### config.mk
export PLATFORM = asap7
export DESIGN_NAME = multi_run_detector
export DESIGN_NICKNAME = d
export VERILOG_FILES = /design/src/rtl/multi_run_detector.sv
export SDC_FILE = /design/constraint.sdc
export NUM_CORES = 1
export LEC_CHECK = 0
export BUFFER_PORTS_ARGS = -buffer_cell BUFx2_ASAP7_75t_R
export CORE_MARGIN = 1
export CORE_UTILIZATION = 63
export CORNER = TC
export CTS_CLUSTER_DIAMETER = 20
export DETAILED_ROUTE_END_ITERATION = 6
export GPL_TIMING_DRIVEN = 0
export PLACE_DENSITY = 0.87
export SLEW_MARGIN = 40
export SYNTH_ARGS = -nofsm -noshare
export SYNTH_HDL_FRONTEND = slang
export SYNTH_SLANG_ARGS = --single-unit
### constraint.sdc
# times in ps, capacitances in fF
create_clock -name clk -period 750 [get_ports clk]
set_clock_uncertainty 5 [all_clocks]
set_input_delay 75 -clock clk [delete_from_list [all_inputs] [get_ports clk]]
set_output_delay 75 -clock clk [all_outputs]
set_load 0.5 [all_outputs]
### src/rtl/multi_run_detector.sv
// Per-channel Moore run/gap detector with saturating hit counters; z is registered state decode, 1-edge latency.
// No backpressure: every channel samples w on every rising edge; en low parks a channel in IDLE.
module multi_run_detector #(
    parameter int CH      = 4,
    parameter int RUN_LEN = 3,
    parameter int CNT_W   = 8
) (
    input  logic                  clk,
    input  logic                  reset,
    input  logic [CH-1:0]         en,
    input  logic [CH-1:0]         w,
    input  logic                  clr_cnt,
    output logic [CH-1:0]         z,
    output logic                  any_z,
    output logic [CH*CNT_W-1:0]   hit_cnt
);

    localparam int              CW          = $clog2(RUN_LEN);
    localparam logic [CW:0]     RUN_END     = (CW+1)'(RUN_LEN);
    localparam logic [CW-1:0]   CNT_ONE     = CW'(1);
    localparam logic [CW-1:0]   CNT_REENTRY = CW'(RUN_LEN - 1);
    localparam logic [CW:0]     INC_ONE     = (CW+1)'(1);
    localparam logic [CNT_W-1:0] HCNT_MAX   = '1;

    typedef enum logic [2:0] {
        ST_IDLE  = 3'd0,
        ST_COUNT = 3'd1,
        ST_HIT   = 3'd2,
        ST_GAP   = 3'd3,
        ST_PULSE = 3'd4
    } state_e;

    for (genvar i = 0; i < CH; i++) begin : g_ch
        state_e             state_q, state_d;
        logic [CW-1:0]      cnt_q, cnt_d;
        logic [CW:0]        cnt_inc;
        logic               cnt_ok;
        logic               z_next;
        logic               z_rise;
        logic [CNT_W-1:0]   hcnt_q, hcnt_d;

        always_comb begin
            state_d = ST_IDLE;
            cnt_d   = '0;
            cnt_inc = {1'b0, cnt_q} + INC_ONE;
            // A COUNT state carrying an out-of-range run length is treated as corrupt.
            cnt_ok  = (cnt_q != '0) && ({1'b0, cnt_q} < RUN_END);
            if (en[i]) begin
                case (state_q)
                    ST_IDLE: begin
                        if (w[i]) begin
                            state_d = ST_COUNT;
                            cnt_d   = CNT_ONE;
                        end
                    end
                    ST_COUNT: begin
                        if (!cnt_ok) begin
                            state_d = ST_IDLE;
                        end else if (!w[i]) begin
                            state_d = ST_GAP;
                        end else if (cnt_inc == RUN_END) begin
                            state_d = ST_HIT;
                        end else begin
                            state_d = ST_COUNT;
                            cnt_d   = cnt_inc[CW-1:0];
                        end
                    end
                    ST_HIT: begin
                        state_d = w[i] ? ST_HIT : ST_GAP;
                    end
                    ST_GAP: begin
                        state_d = w[i] ? ST_PULSE : ST_IDLE;
                    end
                    ST_PULSE: begin
                        if (w[i]) begin
                            state_d = ST_COUNT;
                            cnt_d   = CNT_REENTRY;
                        end else begin
                            state_d = ST_GAP;
                        end
                    end
                    default: begin
                        state_d = ST_IDLE;
                    end
                endcase
            end
        end

        assign z[i]   = (state_q == ST_HIT) || (state_q == ST_PULSE);
        assign z_next = (state_d == ST_HIT) || (state_d == ST_PULSE);
        assign z_rise = z_next && !z[i];

        always_comb begin
            hcnt_d = hcnt_q;
            if (clr_cnt) begin
                hcnt_d = '0;
            end else if (z_rise && (hcnt_q != HCNT_MAX)) begin
                hcnt_d = hcnt_q + 1'b1;
            end
        end

        always_ff @(posedge clk or posedge reset) begin
            if (reset) begin
                state_q <= ST_IDLE;
                cnt_q   <= '0;
                hcnt_q  <= '0;
            end else begin
                state_q <= state_d;
                cnt_q   <= cnt_d;
                hcnt_q  <= hcnt_d;
            end
        end

        assign hit_cnt[i*CNT_W +: CNT_W] = hcnt_q;
    end

    assign any_z = |z;

endmodule

==> results of run 1 <==
per-stage QoR:
| stage | power [uW] | hold slack [ps] | setup WS (ps) | utilization [%] | instances |
|---|---|---|---|---|---|
| after floorplan | 67.1 | 54.6 | 420 | - | 406 |
| after global placement | 70.2 | 58.0 | 396 | 75.9 | 512 |
| after detailed placement | 71.1 | 57.9 | 393 | 76.4 | 513 |
| after CTS | 109 | 16.5 | 379 | 77.4 | 521 |
| after global routing | 113 | 14.7 | 367 | 77.4 | 521 |
| final | 109 | 15.0 | 378 | 77.4 | 521 |
cell families after synthesis:
| kind of cell | after synthesis | synth area share (%) |
|---|---|---|
| xor gates and xnor gates | 14 | 4.75 |
| buffers and inverters | 82 | 9.37 |
| other | 1 | 0.0925 |
| AOI/OAI and AO/OA | 59 | 14.6 |
| DFF | 52 | 41.7 |
| and+or+nand+nor | 147 | 29.5 |
sequential cells by signal (all words and copies together), names as in the netlist:
signal,cells
g_ch.hcnt_q,32
g_ch.state_q,12
g_ch.cnt_q,8
path summary, 6_finish.rpt:
kind	to	cells past startpoint	slack, ps
min	g_ch[0].state_q[0]	2	15
min reg2reg	g_ch[2].hcnt_q[7]	1	55
max reg2reg	g_ch[0].hcnt_q[0]	7	388
max	any_z	4	378
max in group asynchronous	g_ch[0].hcnt_q[4]	3	649
min in group clk	g_ch[3].cnt_q[1]	2	19
per-layer routing:
metal	part of all wire, %	vias up
M7	0	-
M6	0	0
M5	3.5	0
M4	11	31
M3	50	238
M2	36	1925
M1	-	1358
power groups by stage:
stage / Clock, uW / Combinational (uW) / Sequential (uW)
after CTS: 40.2 / 20.8 / 48.5
final: 40.0 / 21.0 / 48.5
after global routing: 42.3 / 22.1 / 48.6
after floorplan: 0 / 16.9 / 50.2
after global placement: 0 / 19.9 / 50.3
after detailed placement: 0 / 20.7 / 50.4
placed cells by master (no fill, tap or decap), types with 3 or more instances in the layout:
master | synthesis | routed
XOR2x2 | 3 | 3
AOI21x1 | 6 | 6
OAI21x1 | 16 | 16
OR4x1 | 13 | 13
OR3x1 | 24 | 24
TIEHIx1 | 1 | 52
NAND2x1 | 9 | 9
XNOR2x2 | 11 | 11
BUFx6f | 5 | 5
INVx1 | 66 | 65
AND4x1 | 18 | 18
AND5x1 | 8 | 8
OR2x2 | 8 | 8
OA21x2 | 10 | 10
NOR3x1 | 3 | 3
NOR2x1 | 12 | 12
DFFASRHQNx1 | 52 | 52
AO21x1 | 12 | 12
OA211x2 | 6 | 6
BUFx2 | 8 | 57
AND3x1 | 24 | 24
AND2x2 | 23 | 23
cell type report:
| type | count | area [um^2] | share of cell area (%) |
|---|---|---|---|
| sequential | 52 | 19.7 | 35.4 |
| tie | 52 | 2.27 | 4.09 |
| inverter | 68 | 3.03 | 5.45 |
| multi-input combinational | 220 | 23.1 | 41.6 |
| clock inverter | 2 | 0.175 | 0.315 |
| clock buffer | 6 | 0.539 | 0.970 |
| timing repair buffer | 45 | 3.53 | 6.35 |
| tap | 62 | 1.81 | 3.25 |
| buffer | 14 | 1.43 | 2.57 |
critical path: stages (launching register included):
cell	delay (ps)
DFFASRHQNx1	89
INVx1	47
NOR2x1	33
OR4x1	42
BUFx2	20
==> impl_metrics.yaml, run 1 <==
synthesis:
  ys_warn_count: 1
  yosysMostFrequentCell: "INVx1"
  synth.ff_latch_count: 52
  netlist.top_cell.by_area: "DFFASRHQNx1"
  ys_types: 34
  ys_top_cells_by_area: "DFFASRHQNx1, INVx1, AND3x1"
  avgSynthCellArea_um2: 0.133
  synthCells: 355
  synth.yosys.seq_area_share_pct: 41.7
  synth_common_cells: "INVx1, DFFASRHQNx1, AND3x1, OR3x1, AND2x2"
  syn-cell-area_um2: 47.3
  ys.flop_type: "DFFASRHQNx1"
  synth_top_area_share_pct: 41.7
  synth_async_sr_flop_share_pct: 100
clock_tree:
  cts-resized-gates: 0
  cts_buffer_depth: 2
  numCtsBuffers: 5
  cts_tree: "built"
  cts_setup_buffers: 0
  cts.sinks: 52
  cts_root_buf: "BUFx2"
  cts_htree_levels: 2
  clk_latency_ps: 60
  clkTransAtPathRegs_ps: 50
  cts_hold_buf: 0
route:
  drc_errors: 0
  first_iter_violations: 104
  vias: 3552
  viasPerCell: 6.82
  m2Wirelength_um: 299
  wl_per_cell_um: 1.61
  first_pass_iters: 2
  wl_m4_um: 92
  drt-total-wl_um: 837
  ant_nets: 0
  m3WireLength_um: 416
die:
  fp.dieH_um: 10.7
  fp.dieW_um: 10.7
  core_area_um2: 71.9
  initial_core_util_pct: 65.8
  row_count: 31
  pin_count: 48
  fp.dieArea_um2: 114
power_and_ir_drop:
  p_leak_uw: 0.0444
  p_clk_share_pct: 36.5
  swShare_pct: 38.1
  p_per_area_nw_per_um2: 1970
  peakVddDrop_uv: 782
  seqPwrFrac_pct: 44.3
  switchingPower_uw: 41.7
  comb_power_share_pct: 19.2
  internal_power_uw: 67.7
global_routing:
  m3_usage_pct: 19.6
  grt_pass1_wl_mm: 1.40
  grt_max_degree: 29
  use_m4_pct: 2.96
  grt_usage_pct: 9.35
  grt.overflow.total: 0
  first_global_vias: 3297
  top_usage_layer: "M2"
  use_m2_pct: 20.6
timing:
  slew_headroom_pct: 75.4
  finalSetupTns_ps: 0
  hold_viol_final: 0
  period_share_pct: 49.6
  tightest_slew_ps: 78.7
  rsz0062_at_grt: "false"
  setup_viol_count_final: 0
  timing.final.crit_period_ps: 372
  finalMaxSlewViolations: 0
  timing.fmax_mhz: 2690
flow_run:
  cap_violations: 0
final_layout:
  antenna_cells: 0
  final_area_um2: 55.6
  finalNetCount: 469
  drive_above_1_share_pct: 29.8
  fill_cells: 372
  syn2layout_area_growth_pct: 17.6
setup_path:
  crit_fanout: 8
  crit_path_start_kind: "flip-flop"
  cp.arrival_ps: 292
  critical_path_required_ps: 670
  crit_path_end_kind: "output port"
  r2r-start: "g_ch[0].state_q[0]"
  cp-startpoint: "g_ch[0].state_q[0]"
  critical_path_class: "reg -> out"
placed_design:
  hpwl_um: 642
  finalWeightedCongestion: 0.534
  dpl-instance-area_um2: 54.9
  port_buffers: 44
status:
  status: "completed"
hold_path:
  hold_path.class: "in -> async"
No activity file was read; power rests on OpenSTA's default activity.
==> run 2: changes to the inputs <==
--- a/config.mk
+++ b/config.mk
@@ -7,12 +7,12 @@
 export LEC_CHECK = 0
 export BUFFER_PORTS_ARGS = -buffer_cell BUFx2_ASAP7_75t_R
 export CORE_MARGIN = 1
-export CORE_UTILIZATION = 63
+export CORE_UTILIZATION = 53
 export CORNER = TC
 export CTS_CLUSTER_DIAMETER = 20
 export DETAILED_ROUTE_END_ITERATION = 6
 export GPL_TIMING_DRIVEN = 0
-export PLACE_DENSITY = 0.87
+export PLACE_DENSITY = 0.78
 export SLEW_MARGIN = 40
 export SYNTH_ARGS = -nofsm -noshare
 export SYNTH_HDL_FRONTEND = slang
==> constraint.sdc (replaced) <==
# times in ps, capacitances in fF
create_clock -name clk -period 309 [get_ports clk]
set_clock_uncertainty 5 [all_clocks]
set_input_delay 30.9 -clock clk [delete_from_list [all_inputs] [get_ports clk]]
set_output_delay 30.9 -clock clk [all_outputs]
set_load 0.5 [all_outputs]
==> impl_metrics.yaml, run 2 (synthesized netlist as in run 1, its figures left out) <==
global_routing:
  grt_usage_pct: 8.85
  grt.overflow.total: 0
  grt_max_degree: 23
  first_global_vias: 3592
  grt_pass1_wl_mm: 1.58
timing:
  timing.fmax_mhz: 3130
  tightest_slew_ps: 69.4
  rsz0062_at_grt: "true"
  period_share_pct: 103
  hold_viol_final: 0
  finalMaxSlewViolations: 0
  timing.final.crit_period_ps: 319
  slew_headroom_pct: 78.3
  setup_viol_count_final: 4
  fin_hold_ws_ps: 2.82
  post-route-worst-setup-slack_ps: -10.5
power_and_ir_drop:
  peakVddDrop_uv: 1660
  p_leak_uw: 0.0575
  p_total_uw: 275
  p_per_area_nw_per_um2: 4400
final_layout:
  final_area_um2: 62.6
  final_common_cell: "BUFx2"
  largest_reg_flops: 32
  top_regs: "g_ch.hcnt_q x32, g_ch.state_q x12, g_ch.cnt_q x8"
  largest_register: "g_ch.hcnt_q"
  syn2layout_area_growth_pct: 32.3
  most-common-layout-cells: "BUFx2, INVx1, BUFx3, DFFASRHQNx1, TIEHIx1"
  seq_area_um2: 19.7
  drive_above_1_share_pct: 41.5
  antenna_cells: 0
  fill_cells: 467
  fin_cells: 603
  finalNetCount: 545
  multi_input_area_um2: 23.4
placed_design:
  port_buffers: 44
  dp.cells: 520
  dpl-instance-area_um2: 55.2
  hpwl_um: 667
  finalWeightedCongestion: 0.559
die:
  fp.dieH_um: 11.4
  row_count: 34
  fp.dieW_um: 11.4
  fp.dieArea_um2: 131
  initial_core_util_pct: 54.8
  pin_count: 48
  core_area_um2: 86.3
clock_tree:
  cts_tree: "built"
  numCtsBuffers: 5
  cts.sinks: 52
  clkTransAtPathRegs_ps: 44
  cts_buffer_depth: 2
  cts_htree_levels: 2
  cts_root_buf: "BUFx2"
  clk_latency_ps: 58
hold_path:
  hold_path.class: "in -> async"
setup_path:
  crit_path_end_kind: "flip-flop"
  crit_fanout: 7
  cp.arrival_ps: 370
  critical_path_required_ps: 360
  critical_path_class: "reg -> reg"
  crit_path_start_kind: "flip-flop"
status:
  status: "complete, but fails checks"
  violations: "setup timing"
route:
  wl_per_cell_um: 1.59
  first_pass_iters: 3
  viasPerCell: 6.40
  ant_nets: 0
  vias: 3860
  first_iter_violations: 85
  drc_errors: 0
  drt-total-wl_um: 960
flow_run:
  cap_violations: 0
-- run 2: cell types whose count changed in the layout (fill, tap and decap cells not counted), moves of 2 or more --
| cell | delta |
|---|---|
| AND2x2 | -2 |
| AND2x4 | +2 |
| BUFx2 | +20 |
| BUFx3 | +57 |
| INVx1 | -6 |
| INVx2 | +6 |
| INVx4 | -2 |
-- run 2: final cells by class --
| type | count | area share, % |
|---|---|---|
| Clock buffer | 8 | 1.10 |
| Tie cell | 52 | 3.64 |
| Buffer | 12 | 2.03 |
| Sequential cell | 52 | 31.5 |
| Multi-Input combinational cell | 220 | 37.4 |
| Timing Repair Buffer | 123 | 16.2 |
| Inverter | 68 | 4.99 |
| Tap cell | 68 | 3.17 |
-- run 2: timing repair --
action	CTS	global route
setup endpoints to repair	30	22
cloned	1	0
setup buffers	42	12
hold buffers	22	0
pin swaps	27	21
hold endpoints to repair	36	0
resized for setup	10	6
-- run 2: power breakdown --
group	leakage, uW	internal [uW]	switching (uW)
Combinational	0.0494	27.9	35.7
Clock	0.000716	33.7	60.3
Sequential	0.00743	115	2.88
-- run 2: worst max-delay path: stages, from the launching register on --
cell	delay, ps
DFFASRHQNx1	70
BUFx6f	25
OR5x1	47
AND3x2	23
AND2x2	19
OR4x1	38
BUFx6f	23
OR4x1	32
OA211x2	36
-- run 2: worst paths after layout --
path,startpoint,endpoint,slack (ps),depth (start not counted)
worst max-delay path,g_ch[3].state_q[1],g_ch[3].hcnt_q[6],-10,8
worst min-delay path,reset,g_ch[1].cnt_q[1],3,4
worst max register to register,g_ch[3].state_q[1],g_ch[3].hcnt_q[6],-10,8
max in group asynchronous,reset,g_ch[3].hcnt_q[2],209,6
worst min register to register,g_ch[2].hcnt_q[7],g_ch[2].hcnt_q[7],55,1
min in group clk,w[0],g_ch[0].cnt_q[0],4,3
-- run 2: metrics by stage --
step	util [%]	TNS (ps)	setup slack (ps)
global placement	63.5	-346	-33.1
global route	72.5	-120	-16.2
floorplan	-	-85.9	-20.5
CTS	71.4	-56.6	-9.31
finish	72.5	-28.0	-10.5
detailed placement	64.0	-445	-37.3
-- run 2: layer usage --
layer / track usage [%] / vias to the layer above / wire length, um
M6: 0 / 0 / 0
M2: 18.7 / 2063 / 331
M3: 19.9 / 255 / 508
M5: 1.96 / 0 / 24
M4: 2.22 / 33 / 95
M7: 0 / - / 0
M1: - / 1509 / -
